`config.mk`:
```
export PLATFORM = asap7
export DESIGN_NAME = sys_bus_arbiter
export DESIGN_NICKNAME = d
export VERILOG_FILES = /design/src/rtl/sys_bus_pkg.sv /design/src/rtl/rr_pick2.sv /design/src/rtl/sys_bus_arbiter.sv
export SDC_FILE = /design/constraint.sdc
export NUM_CORES = 1
export LEC_CHECK = 0
export BUFFER_PORTS_ARGS = -buffer_cell BUFx2_ASAP7_75t_R
export CORE_ASPECT_RATIO = 1.75
export CORE_MARGIN = 1.5
export CORE_UTILIZATION = 30
export CORNER = BC
export DETAILED_ROUTE_END_ITERATION = 8
export PLACE_DENSITY = 0.65
export SYNTH_ARGS = -nofsm -noshare
export SYNTH_HDL_FRONTEND = slang
export SYNTH_SLANG_ARGS = --single-unit
export TNS_END_PERCENT = 1
```
`constraint.sdc`:
```
# times in ps, capacitances in fF
create_clock -name clk -period 250 [get_ports clk]
set_input_delay 75 -clock clk [delete_from_list [all_inputs] [get_ports clk]]
set_output_delay 75 -clock clk [all_outputs]
set_load 0.5 [all_outputs]
```
`src/rtl/sys_bus_pkg.sv`:
```
// Shared definitions for the system memory port: arbiter states,
// default bus widths and the rw encoding used by cache and memory.
package sys_bus_pkg;
   localparam int SYS_ADDR_W = 16;
   localparam int SYS_DATA_W = 8;

   localparam logic SYS_READ  = 1'b1;
   localparam logic SYS_WRITE = 1'b0;

   typedef enum logic [1:0] {
      ARB_IDLE = 2'd0,
      ARB_OWN0 = 2'd1,
      ARB_OWN1 = 2'd2
   } arb_state_t;
endpackage

```
`src/rtl/rr_pick2.sv`:
```
// Two-way round-robin selector: a tie goes to the master that did not own last.
module rr_pick2 (
   input  logic       req0,
   input  logic       req1,
   input  logic       last,
   output logic [1:0] pick
);
   always_comb begin
      pick    = 2'b00;
      pick[0] = req0 & (~req1 | last);
      pick[1] = req1 & (~req0 | ~last);
   end
endmodule

```
`src/rtl/sys_bus_arbiter.sv`:
```
// Round-robin arbiter sharing the byte-wide memory port between two cache
// masters, with burst locking and a bounded hold when the other side waits.
module sys_bus_arbiter
   import sys_bus_pkg::*;
#(
   parameter int ADDR_W    = SYS_ADDR_W,
   parameter int DATA_W    = SYS_DATA_W,
   parameter int BURST_MAX = 8
) (
   input  logic              clk,
   input  logic              rst_n,
   input  logic              m0_req,
   input  logic              m1_req,
   input  logic              m0_strobe,
   input  logic              m1_strobe,
   input  logic              m0_rw,
   input  logic              m1_rw,
   input  logic [ADDR_W-1:0] m0_address,
   input  logic [ADDR_W-1:0] m1_address,
   input  logic [DATA_W-1:0] m0_data_out,
   input  logic [DATA_W-1:0] m1_data_out,
   output logic              m0_grant,
   output logic              m1_grant,
   output logic [DATA_W-1:0] m0_data_in,
   output logic [DATA_W-1:0] m1_data_in,
   output logic              sysstrobe,
   output logic              sysrw,
   output logic [ADDR_W-1:0] sysaddress,
   output logic [DATA_W-1:0] sysdata_out,
   input  logic [DATA_W-1:0] sysdata_in
);
   localparam logic [7:0] HOLD_SAT  = 8'(BURST_MAX);
   localparam logic [7:0] HOLD_LAST = 8'(BURST_MAX - 1);

   arb_state_t r_state, w_state_nxt;
   logic       r_last;
   logic [7:0] r_hold_cnt;
   logic [1:0] w_pick;
   logic       w_hold_done;

   rr_pick2 u_pick (
      .req0 (m0_req),
      .req1 (m1_req),
      .last (r_last),
      .pick (w_pick)
   );

   // >= rather than == so a master that saturated the counter while
   // uncontended is still preempted once the other side starts waiting.
   assign w_hold_done = (r_hold_cnt >= HOLD_LAST);

   always_comb begin
      w_state_nxt = r_state;
      case (r_state)
         ARB_IDLE: begin
            if (w_pick[0])      w_state_nxt = ARB_OWN0;
            else if (w_pick[1]) w_state_nxt = ARB_OWN1;
         end
         ARB_OWN0: begin
            if (!m0_req)        w_state_nxt = m1_req ? ARB_OWN1 : ARB_IDLE;
            else if (m1_req && w_hold_done) w_state_nxt = ARB_OWN1;
         end
         ARB_OWN1: begin
            if (!m1_req)        w_state_nxt = m0_req ? ARB_OWN0 : ARB_IDLE;
            else if (m0_req && w_hold_done) w_state_nxt = ARB_OWN0;
         end
         default:               w_state_nxt = ARB_IDLE;
      endcase
   end

   always_ff @(posedge clk) begin
      if (!rst_n) begin
         r_state    <= ARB_IDLE;
         r_last     <= 1'b1;
         r_hold_cnt <= 8'd0;
      end else begin
         r_state <= w_state_nxt;
         if (w_state_nxt != r_state && w_state_nxt != ARB_IDLE) begin
            r_hold_cnt <= 8'd0;
            r_last     <= (w_state_nxt == ARB_OWN1);
         end else if (r_state != ARB_IDLE && r_hold_cnt != HOLD_SAT) begin
            r_hold_cnt <= r_hold_cnt + 8'd1;
         end
      end
   end

   assign m0_grant = (r_state == ARB_OWN0);
   assign m1_grant = (r_state == ARB_OWN1);

   // Pure mux off registered state: no added latency on address/data paths.
   always_comb begin
      sysstrobe   = 1'b0;
      sysrw       = SYS_READ;
      sysaddress  = '0;
      sysdata_out = '0;
      m0_data_in  = '0;
      m1_data_in  = '0;
      if (m0_grant) begin
         sysstrobe   = m0_strobe;
         sysrw       = m0_rw;
         sysaddress  = m0_address;
         sysdata_out = m0_data_out;
         m0_data_in  = sysdata_in;
      end else if (m1_grant) begin
         sysstrobe   = m1_strobe;
         sysrw       = m1_rw;
         sysaddress  = m1_address;
         sysdata_out = m1_data_out;
         m1_data_in  = sysdata_in;
      end
   end
endmodule

```
; ---- Word-level counts from Yosys, hierarchy flattened
; Index checks and enable logic that the tools add are counted.
[totals]
latchBits = 0
ff_bits = 11
output_inout_bits = 44
rom_bits = 0
n_memories = 0
mem_bits_rw = 0
[op_classes]
div = 0
addsub = 1
muxes = 20
bitwise_logic = 8
n_reduce_logical = 8
n_mul = 0
order_cmp = 1
n_eq_ne = 5
shift = 0
[op_table]
columns = cell, count
row1 = 8-bit two-way mux, 5
row2 = 16-bit two-way mux, 2
row3 = 2-bit two-way mux, 7
row4 = 8-bit by 1-bit adder with 8-bit output (second input constant), 1
row5 = 8-bit by 3-bit >= comparator with 1-bit output (second input constant), 1
row6 = 8-bit by 4-bit inequality test with 1-bit output (second input constant), 1
row7 = 2-bit case mux with 3 select lines, 1
row8 = 1-bit two-way mux, 5
row9 = 2-bit == test (second input constant), 2
row10 = 1-bit logical AND, 4
row11 = 1-bit NOT, 4
row12 = 2-bit nonzero test, 2
row13 = 1-bit bitwise AND, 2
row14 = 2-bit by 1-bit == test with 1-bit output (second input constant), 1
row15 = 2-bit logical NOT, 1
row16 = 2-bit inequality test, 1
row17 = 1-bit OR, 2
row18 = 2-bit OR reduction, 1

; ---- Depth between registers and ports, before layout
; Gate-level depths: netlist of the first run.
[depth]
word_depth = 9
depth_mapped = 6

; ---- Hierarchy
; A second synthesis of the first run with hierarchy kept.
[unflattened]
hier_cells = 123
hier_area_um2 = 14.740
[by_module_without_submodules]
columns = mod, area_per_inst_um2, cells_per_inst, n_inst
row1 = sys_bus_arbiter, 14.463, 120, 1
row2 = rr_pick2, 0.277, 3, 1

; ---- Worst setup path before layout of the first run
; Ideal clock, no wire load.
[synth_timing]
path_kind = flip-flop to output port
start = register r_state[0]
end = output port sysaddress[10]
setup_slack_ps = 33.4
required_ps = 175.0
path_stages_with_launch = 5
arrival_time_ps = 141.6
path_cell_list = DFFHQNx1 > INVx1 > AND2x2 > BUFx2 > AO22x1
[synth_lines]
columns = item, line_no
row1 = start: declaration, sys_bus_arbiter.sv:35  ; arb_state_t r_state, w_state_nxt;
row2 = start signal: assignment, sys_bus_arbiter.sv:77  ; r_state <= w_state_nxt;
row3 = 2-bit by 1-bit == test with 1-bit output, sys_bus_arbiter.sv:87  ; assign m0_grant = (r_state == ARB_OWN0);
row4 = net m0_grant, sys_bus_arbiter.sv:22  ; output logic m0_grant,
row5 = 16-bit two-way mux, sys_bus_arbiter.sv:98  ; if (m0_grant) begin
row6 = end: declaration, sys_bus_arbiter.sv:28  ; output logic [ADDR_W-1:0] sysaddress,
; The timed path passes the listed nets, and every way through them passes these cells.

; ---- Worst setup path after layout of the first run
[layout_timing]
start = register r_state[0]
end = output port sysstrobe
[layout_via]
elab_chain_len = 3
[layout_lines]
columns = item, line_no
row1 = 2-bit == test, sys_bus_arbiter.sv:88  ; assign m1_grant = (r_state == ARB_OWN1);
row2 = 1-bit two-way mux, sys_bus_arbiter.sv:104  ; end else if (m1_grant) begin
row3 = 1-bit two-way mux *, sys_bus_arbiter.sv:98
row4 = end: declaration, sys_bus_arbiter.sv:26  ; output logic sysstrobe,
; Every way passes the cells marked *; elsewhere a longest branch is shown, timed or not.

==> impl_metrics.ini, run 1 <==
[timing]
hold_viol_final = 0
tightest_slew_ps = 43.1
maxSlewViolCount = 0
max_freq_mhz = 4280
slew-limit-headroom_pct = 86.5
fin_tns_setup_ps = 0
period_share_pct = 93.5
finClkSkew_ps = 1.52
rsz0062_at_grt = no
setup_viol = 0
fin_crit_ps = 234
layout_setup_ws_ps = 16.2

[floorplan]
core-area_sq_um = 49.1
rows = 34
start_util_pct = 31.0
dieHeight_microns = 12.4
ioPinCount = 108
die_area_sq_um = 104
die_x_microns = 8.38

[route]
drt_wl_total_microns = 607
antenna_left = 0
drc = 0
drtPass1Iterations = 2
via_per_inst = 5.93
wl_per_cell_microns = 2.04
vias = 1762
drtIter0Drc = 18

[synth]
syn_area_sq_um = 15.2
ys_ff_latch = 11
synth_cell_types = 30
yosysSeqAreaShare_pct = 21.1
postSynthAreaPerCell_sq_um = 0.124
syn_nets = 187
yosys_warnings = 1
postSynthCellCount = 123

[setup_path]
worstRegToRegCells = 5
crit_required_ps = 175
arrival_ps = 159
cp_max_fo = 27
crit_type = flip-flop to output pin
timing.rr.end = r_hold_cnt[6]
start_kind = flip-flop
r2r_slack_ps = 49
end_kind = output pin
r2r-start = r_state[1]

[pwr]
power_mw = 0.208
ir_worst_vdd_uv = 2350
clockPowerShare_pct = 21.4
p_sw_mw = 0.0647
p_sw_share_pct = 31.0
internal_power_mw = 0.144
pwr-share-seq_pct = 34.5
combPwrFrac_pct = 44.1
p_leak_nw = 14.8
power_density_nw_per_um2 = 8330

[placed_design]
place_hpwl_microns = 521
dpl_cell_area_sq_um = 24.6
place_worst_setup_slack_ps = 40.7
io_buffers = 107
place.gp.congestion = 0.548
placed_cells = 293

[finish]
multi_input_area_sq_um = 10.9
insertedDiodeCount = 0
instances_no_fill = 297
regArea_sq_um = 3.21
design_area_sq_um = 25.0
fill_cells = 243
drive_above_1_share_pct = 59.8
nNetsFinal = 294
area_growth_syn_to_layout_pct = 64.5

[hold_path]
holdCritStartpoint = r_hold_cnt[0]
worstHoldEndpoint = r_hold_cnt[0]
hp-class = flip-flop to flip-flop
holdPathStages = 2

[clock_tree]
htreeDepth = 1
clkLatencyLatePin_ps = 30
cts.sinks = 11
cts_tree = built
cts_root_buf = BUFx2
clk_pin_slew_worst_paths_ps = 16
hold_buffers = 0
clk_path_buf_depth = 2
cts_made_buffers = 3

[global_routing]
gr-usage-m3_pct = 11.3
grt_use_m2_pct = 15.3
grt_usage_pct = 6.61
grt_max_degree = 30
grt_pass1_wl_microns = 890
top_usage_layer = M2
grtUsagem4_pct = 4.98
grt_overflow = 0
grt_pass1_vias = 1597

[flow_run]
maxCapViolations = 0

[status]
status = completed
==> per-stage QoR <==
| step | hold WS [ps] | utilization [%] |
|---|---|---|
| global placement | 51.9 | 50.1 |
| global route | 55.9 | 51.0 |
| finish | 52.3 | 51.0 |
| CTS | 52.8 | 50.7 |
| floorplan | 49.6 | - |
| detailed placement | 52.7 | 50.1 |
==> registers in the layout, summed over array words and instances, names as in the netlist <==
signal / count
r_state: 2
r_last: 1
r_hold_cnt: 8
==> cell type report <==
| cell class | count | area share (%) |
|---|---|---|
| flip-flops and latches | 11 | 12.8 |
| multi-input cells | 95 | 43.7 |
| repair buffers | 113 | 33.3 |
| well taps | 68 | 7.93 |
| clock buffers | 4 | 1.17 |
| inverters | 6 | 1.11 |
==> critical path, stage by stage, from the launching register on <==
cell,delay [ps]
DFFHQNx1,48
INVx1,15
AND2x4,25
AO22x1,24
BUFx2,14
==> worst max-delay path by stage <==
stage,cells after the start,startpoint,end
after global placement,4,r_state[0],sysstrobe
after floorplan,4,r_state[0],sysaddress[10]
after detailed placement,4,r_state[0],sysstrobe
final,4,r_state[0],sysstrobe
after global routing,4,r_state[0],sysstrobe
after CTS,4,r_state[0],sysstrobe
==> synth_stat cells (all sizes together) <==
library cell / number / share of area, %
AO211: 1 / 1.5
AND5: 4 / 4.2
AO22: 25 / 22
INV: 6 / 1.8
NAND2: 6 / 3.5
OR2: 1 / 0.58
OR4: 1 / 0.77
AO31: 1 / 1.5
AO21: 5 / 2.9
AND4: 6 / 4.3
OAI21: 5 / 3.8
BUF: 11 / 5.9
XOR2: 2 / 2.1
AND2: 5 / 2.9
DFFHQN: 11 / 21
OR3: 2 / 1.4
OR5: 1 / 0.77
AOI21: 2 / 1.5
NAND3: 1 / 1.1
AOI22: 1 / 0.96
AND3: 22 / 13
OA211: 1 / 0.77
OA21: 2 / 1.3
AO221: 1 / 0.96
==> logic make-up (layout without fill, tap and decap cells) <==
family,count (synthesis),count (layout),share of synthesized area (%)
XOR/XNOR,2,2,2.11
AND/OR/NAND/NOR,49,49,32.1
buffers and inverters,17,123,7.77
AO/OA/AOI/OAI,44,44,36.9
flip-flops,11,11,21.1
==> power groups by stage <==
stage | clock network (mW) | registers [mW] | logic, mW
after floorplan | 0 | 0.0735 | 0.0457
after global placement | 0 | 0.0740 | 0.0916
after detailed placement | 0 | 0.0742 | 0.0914
after CTS | 0.0451 | 0.0718 | 0.0916
after global routing | 0.0464 | 0.0722 | 0.0962
final | 0.0446 | 0.0720 | 0.0918
==> per-layer routing <==
layer | part of all wire (%) | vias to the layer above | wire length (microns)
M1 | - | 692 | -
M2 | 33 | 914 | 203
M3 | 38 | 148 | 232
M4 | 27 | 8 | 166
M5 | 0.66 | 0 | 4
M6 | 0 | 0 | 0
M7 | 0 | - | 0
==> cells in the final DEF, fill, tap and decap left out, drive strengths merged, types with 4 or more instances in the layout <==
cell,count
BUF,117
DFFHQN,11
OAI21,5
AO22,25
INV,6
AND4,6
NAND2,6
AND5,4
AND3,22
AO21,5
AND2,5
==> what timing repair did <==
item                       CTS  global route
resized for setup            0             2
setup endpoints to repair    0             2
setup buffers                0             0
Note: power is estimated with default switching activity, not from simulation.
==> run 2: changes to the inputs <==
--- a/config.mk
+++ b/config.mk
@@ -11,7 +11,9 @@
 export CORE_UTILIZATION = 30
 export CORNER = BC
 export DETAILED_ROUTE_END_ITERATION = 8
+export GPL_TIMING_DRIVEN = 0
 export PLACE_DENSITY = 0.65
+export RECOVER_POWER = 25
 export SYNTH_ARGS = -nofsm -noshare
 export SYNTH_HDL_FRONTEND = slang
 export SYNTH_SLANG_ARGS = --single-unit
==> constraint.sdc (replaced) <==
# times in ps, capacitances in fF
create_clock -name clk -period 280 [get_ports clk]
set_input_delay 84 -clock clk [delete_from_list [all_inputs] [get_ports clk]]
set_output_delay 84 -clock clk [all_outputs]
set_load 0.5 [all_outputs]
==> run 2 against run 1 <==
Compared with the run above:
- critical endpoint is now sysaddress[8]
- clock skew rose by 0.38 ps
- first-iteration DRC count rose by 22%
- global-route usage fell by 0.15 points
- critical path type unchanged
==> impl_metrics.ini, run 2 (synthesis results as in run 1) <==
[timing]
maxSlewViolCount = 0
fin_tns_setup_ps = 0
period_share_pct = 97.1
fin_crit_ps = 272
setup_viol = 0
slew-limit-headroom_pct = 86.3
tightest_slew_ps = 43.7
hold_viol_final = 0
rsz0062_at_grt = no
finClkSkew_ps = 1.90
max_freq_mhz = 3680

[floorplan]
die_x_microns = 8.38
start_util_pct = 31.0
ioPinCount = 108
rows = 34
dieHeight_microns = 12.4
die_area_sq_um = 104
core-area_sq_um = 49.1

[route]
antenna_left = 0
drt_wl_total_microns = 607
drtPass1Iterations = 2
wl_per_cell_microns = 2.02
dr_wl_m3_microns = 227
vias = 1734
via_per_inst = 5.78
routedLengthm2_microns = 213
drc = 0
wl_m4_microns = 161
drtIter0Drc = 22

[placed_design]
placed_cells = 297
place.gp.congestion = 0.535
place_hpwl_microns = 531
io_buffers = 106

[global_routing]
grt_pass1_vias = 1598
grt_usage_pct = 6.46
grt_pass1_wl_microns = 866
grt_max_degree = 11
grt_overflow = 0

[clock_tree]
htreeDepth = 1
hold_buffers = 0
cts.sinks = 11
cts_tree = built
clk_path_buf_depth = 2
cts_made_buffers = 3
clk_pin_slew_worst_paths_ps = 16
clkLatencyLatePin_ps = 31
cts_root_buf = BUFx2

[setup_path]
cp_max_fo = 10
cp_slowest_stage_delay_ps = 53
cp_slowest_cell = DFFHQNx2
worstPathCellList = INVx2 > AND2x2 > BUFx2 > AO22x1 > BUFx2
end_kind = output pin
crit_path_frequent_cell = BUFx2
crit_required_ps = 196
arrival_ps = 188
start_kind = flip-flop
crit_type = flip-flop to output pin

[flow_run]
maxCapViolations = 0

[status]
status = completed

[pwr]
power_density_nw_per_um2 = 7460
ir_worst_vdd_uv = 1900
p_leak_nw = 14.8

[finish]
insertedDiodeCount = 0
final_cell_mix = BUFx2 (118), AO22x1 (25), AND3x1 (22), DFFHQNx1 (10), NAND2x1 (6)
drive_above_1_share_pct = 60.8
nNetsFinal = 297
instances_no_fill = 300
top_register = r_hold_cnt
largest_register_ffs = 8
area_growth_syn_to_layout_pct = 64.3
reg_top3 = r_hold_cnt: 8 flops, r_state: 2 flops, r_last: 1 flops
final_util_pct = 50.9
final_common_cell = BUFx2

[hold_path]
hp-class = flip-flop to flip-flop
==> run 2: final timing paths <==
kind | from | end | slack [ps] | cells past startpoint
max reg2reg | r_hold_cnt[1] | r_hold_cnt[6] | 81 | 5
min reg2reg | r_hold_cnt[7] | r_hold_cnt[7] | 52 | 2
min | r_hold_cnt[7] | r_hold_cnt[7] | 52 | 2
max | r_state[0] | sysaddress[8] | 8 | 5
==> run 2: repair_timing <==
item                       4_1_cts  5_1_grt
setup endpoints to repair       19       18
gates resized for setup          2        1
setup buffers                    0        0
==> run 2: through the flow <==
step                setup WS [ps]  hold WS [ps]  instance area [sq um]  total power [mW]
finish                       8.02          51.9                   25.0             0.186
floorplan                    54.4          49.6                   15.2             0.106
detailed placement           26.6          51.4                   24.9             0.149
CTS                          1.74          51.9                   25.2             0.187
global placement             23.8          51.7                   24.9             0.149
global route                0.343          52.8                   25.0             0.192
==> run 2: layer usage <==
metal	vias to the layer above	share of wire (%)	global-route usage, %
M6	0	0	0
M5	0	0.66	1.06
M4	7	27	4.86
M3	145	37	11.2
M7	-	0	0
M1	698	-	-
M2	884	35	14.8
==> run 2: power by group <==
part / switching, mW / leakage (nW) / internal (mW)
Clock: 0.0215 / 0.174 / 0.0190
Combinational: 0.0345 / 12.8 / 0.0474
Sequential: 0.00233 / 1.82 / 0.0617
Total: 0.0584 / 14.8 / 0.128
==> run 2: critical path, delay by kind of cell (launching register included) <==
family | cells | cell delay (ps)
buffers and inverters | 3 | 57
flip-flops | 1 | 53
AND/OR/NAND/NOR | 1 | 24
AO/OA/AOI/OAI | 1 | 21
==> run 2: layout make-up <==
type / count / area, sq um
flip-flops and latches: 11 / 3.22
fillers: 258 / 24.1
multi-input cells: 95 / 10.6
well taps: 68 / 1.98
repair buffers: 106 / 7.73
plain buffers: 10 / 0.816
inverters: 6 / 0.306
clock buffers: 4 / 0.292
==> run 3: changes to the inputs <==
--- a/config.mk
+++ b/config.mk
@@ -10,8 +10,10 @@
 export CORE_MARGIN = 1.5
 export CORE_UTILIZATION = 30
 export CORNER = BC
+export CTS_BUF_LIST = BUFx8_ASAP7_75t_R BUFx16f_ASAP7_75t_R
 export DETAILED_ROUTE_END_ITERATION = 8
 export GPL_TIMING_DRIVEN = 0
+export MAX_ROUTING_LAYER = M5
 export PLACE_DENSITY = 0.65
 export RECOVER_POWER = 25
 export SYNTH_ARGS = -nofsm -noshare
==> run 3 against run 2 <==
Compared with the run above:
- critical path depth unchanged
- design area increased by 1.1%
- highest routed layer unchanged
- combinational power about the same
- clock skew decreased by 0.98 ps
- critical path type unchanged
- non-clock buffer count unchanged
- hold slack improved by 0.37 ps
- via count decreased by 0.63%
==> impl_metrics.ini, run 3 (synthesis results as in run 1) <==
[finish]
nNetsFinal = 297
drive_above_1_share_pct = 60.3
area_growth_syn_to_layout_pct = 66.2
final_cell_mix = BUFx2 (114), AO22x1 (25), AND3x1 (22), DFFHQNx1 (10), NAND2x1 (6)
reg_top3 = r_hold_cnt: 8 flops, r_state: 2 flops, r_last: 1 flops
final_common_cell = BUFx2
insertedDiodeCount = 0
instances_no_fill = 300
fill_cells = 254
largest_register_ffs = 8
top_register = r_hold_cnt

[global_routing]
top_usage_layer = M2
gr-usage-m3_pct = 11.3
grt_pass1_wl_microns = 866
grt_usage_pct = 8.44
grt_overflow = 0
grt_max_degree = 11
grt_use_m2_pct = 14.5
grtUsagem4_pct = 5.31
grt_pass1_vias = 1609

[pwr]
ir_worst_vdd_uv = 2640
power_density_nw_per_um2 = 8670
p_leak_nw = 15.1
power_mw = 0.219

[clock_tree]
clk_pin_slew_worst_paths_ps = 9
cts_root_buf = BUFx8
cts_tree = built
cts.sinks = 11
clk_path_buf_depth = 2
clkLatencyLatePin_ps = 33
hold_buffers = 0
cts_made_buffers = 3
htreeDepth = 1

[floorplan]
ioPinCount = 108
core-area_sq_um = 49.1
die_x_microns = 8.38
die_area_sq_um = 104
rows = 34
dieHeight_microns = 12.4
start_util_pct = 31.0

[timing]
tightest_slew_ps = 43.4
hold_viol_final = 0
rsz0062_at_grt = no
fin_tns_setup_ps = 0
fin_crit_ps = 272
max_freq_mhz = 3680
period_share_pct = 97.2
slew-limit-headroom_pct = 86.4
finClkSkew_ps = 0.917
maxSlewViolCount = 0
setup_viol = 0

[status]
status = completed

[setup_path]
r2r-start = r_hold_cnt[1]
end_kind = output pin
arrival_ps = 188
critical_path.top_delay_family = buffers and inverters
cp_slowest_cell = DFFHQNx2
worstPathCellList = INVx2 > AND2x2 > BUFx2 > AO22x1 > BUFx2
critPathBufInv = 3
timing.rr.end = r_hold_cnt[6]
cp_max_fo = 10
crit_type = flip-flop to output pin
cp_slowest_stage_delay_ps = 51
crit_path_frequent_cell = BUFx2
crit_required_ps = 196
start_kind = flip-flop
r2r_slack_ps = 82
worstRegToRegCells = 5

[placed_design]
place.gp.congestion = 0.569
placed_cells = 297
io_buffers = 106
place_hpwl_microns = 531

[route]
antenna_left = 0
drt_wl_total_microns = 605
vias = 1723
drtIter0Drc = 19
drc = 0
drtPass1Iterations = 2
wl_per_cell_microns = 2.02
via_per_inst = 5.74

[hold_path]
holdPathStages = 2
hp-class = flip-flop to flip-flop
holdCritStartpoint = r_hold_cnt[7]
worstHoldEndpoint = r_hold_cnt[7]

[flow_run]
maxCapViolations = 0
==> run 3: cell types whose count changed in the layout (fill, tap and decap cells not counted), sizes merged <==
cell  previous run  this run
BUF            120       119
INV              6         7
==> run 3: per-stage QoR <==
step / hold slack, ps / worst slack (ps) / util, % / instance area [sq um]
after floorplan: 49.6 / 54.4 / - / 15.2
final: 52.3 / 7.95 / 51.5 / 25.3
after detailed placement: 51.4 / 26.5 / 50.8 / 24.9
after global routing: 53.0 / 0.996 / 51.5 / 25.3
after CTS: 52.1 / 1.52 / 52.0 / 25.5
after global placement: 51.7 / 23.8 / 50.8 / 24.9
==> run 3: per-layer routing <==
| layer | vias up | routed length, microns |
|---|---|---|
| M4 | 8 | 167 |
| M3 | 135 | 224 |
| M2 | 882 | 208 |
| M7 | - | 0 |
| M6 | 0 | 0 |
| M5 | 0 | 4 |
| M1 | 698 | - |
==> run 3: worst reg2reg max path, delay by kind of cell (launching register included) <==
family,cells,stage delay (ps)
XOR/XNOR,1,30
buffers and inverters,1,17
AND/OR/NAND/NOR,3,98
flip-flops,1,46
==> run 3: what timing repair did <==
| action | CTS | global route |
|---|---|---|
| setup buffers | 0 | 0 |
| resized for setup | 2 | 1 |
| setup endpoints to repair | 19 | 16 |
==> run 3: final cells by class <==
type | count | area (sq um) | share of cell area [%]
Tap cell | 68 | 1.98 | 7.85
Buffer | 10 | 0.816 | 3.23
Clock buffer | 3 | 0.525 | 2.08
Sequential cell | 11 | 3.22 | 12.8
Clock inverter | 1 | 0.0437 | 0.173
Multi-Input combinational cell | 95 | 10.6 | 42.1
Inverter | 6 | 0.306 | 1.21
Timing Repair Buffer | 106 | 7.73 | 30.6
==> run 3: worst max-delay path by stage <==
stage	from	endpoint	slack [ps]	cells after the start
6_report	r_state[0]	sysaddress[8]	8	5
5_1_grt	r_state[0]	sysaddress[14]	1	5
4_1_cts	r_state[1]	sysaddress[8]	2	7
2_1_floorplan	r_state[0]	sysaddress[10]	54	4
3_5_place_dp	r_state[0]	sysaddress[8]	27	5
3_3_place_gp	r_state[0]	sysaddress[0]	24	5
==> run 3: where the power goes <==
part / switching, mW / internal [mW] / leakage, nW / total [mW]
clock: 0.0232 / 0.0492 / 0.473 / 0.0724
combinational: 0.0345 / 0.0474 / 12.8 / 0.0819
sequential: 0.00232 / 0.0624 / 1.82 / 0.0647
total: 0.0601 / 0.159 / 15.1 / 0.219
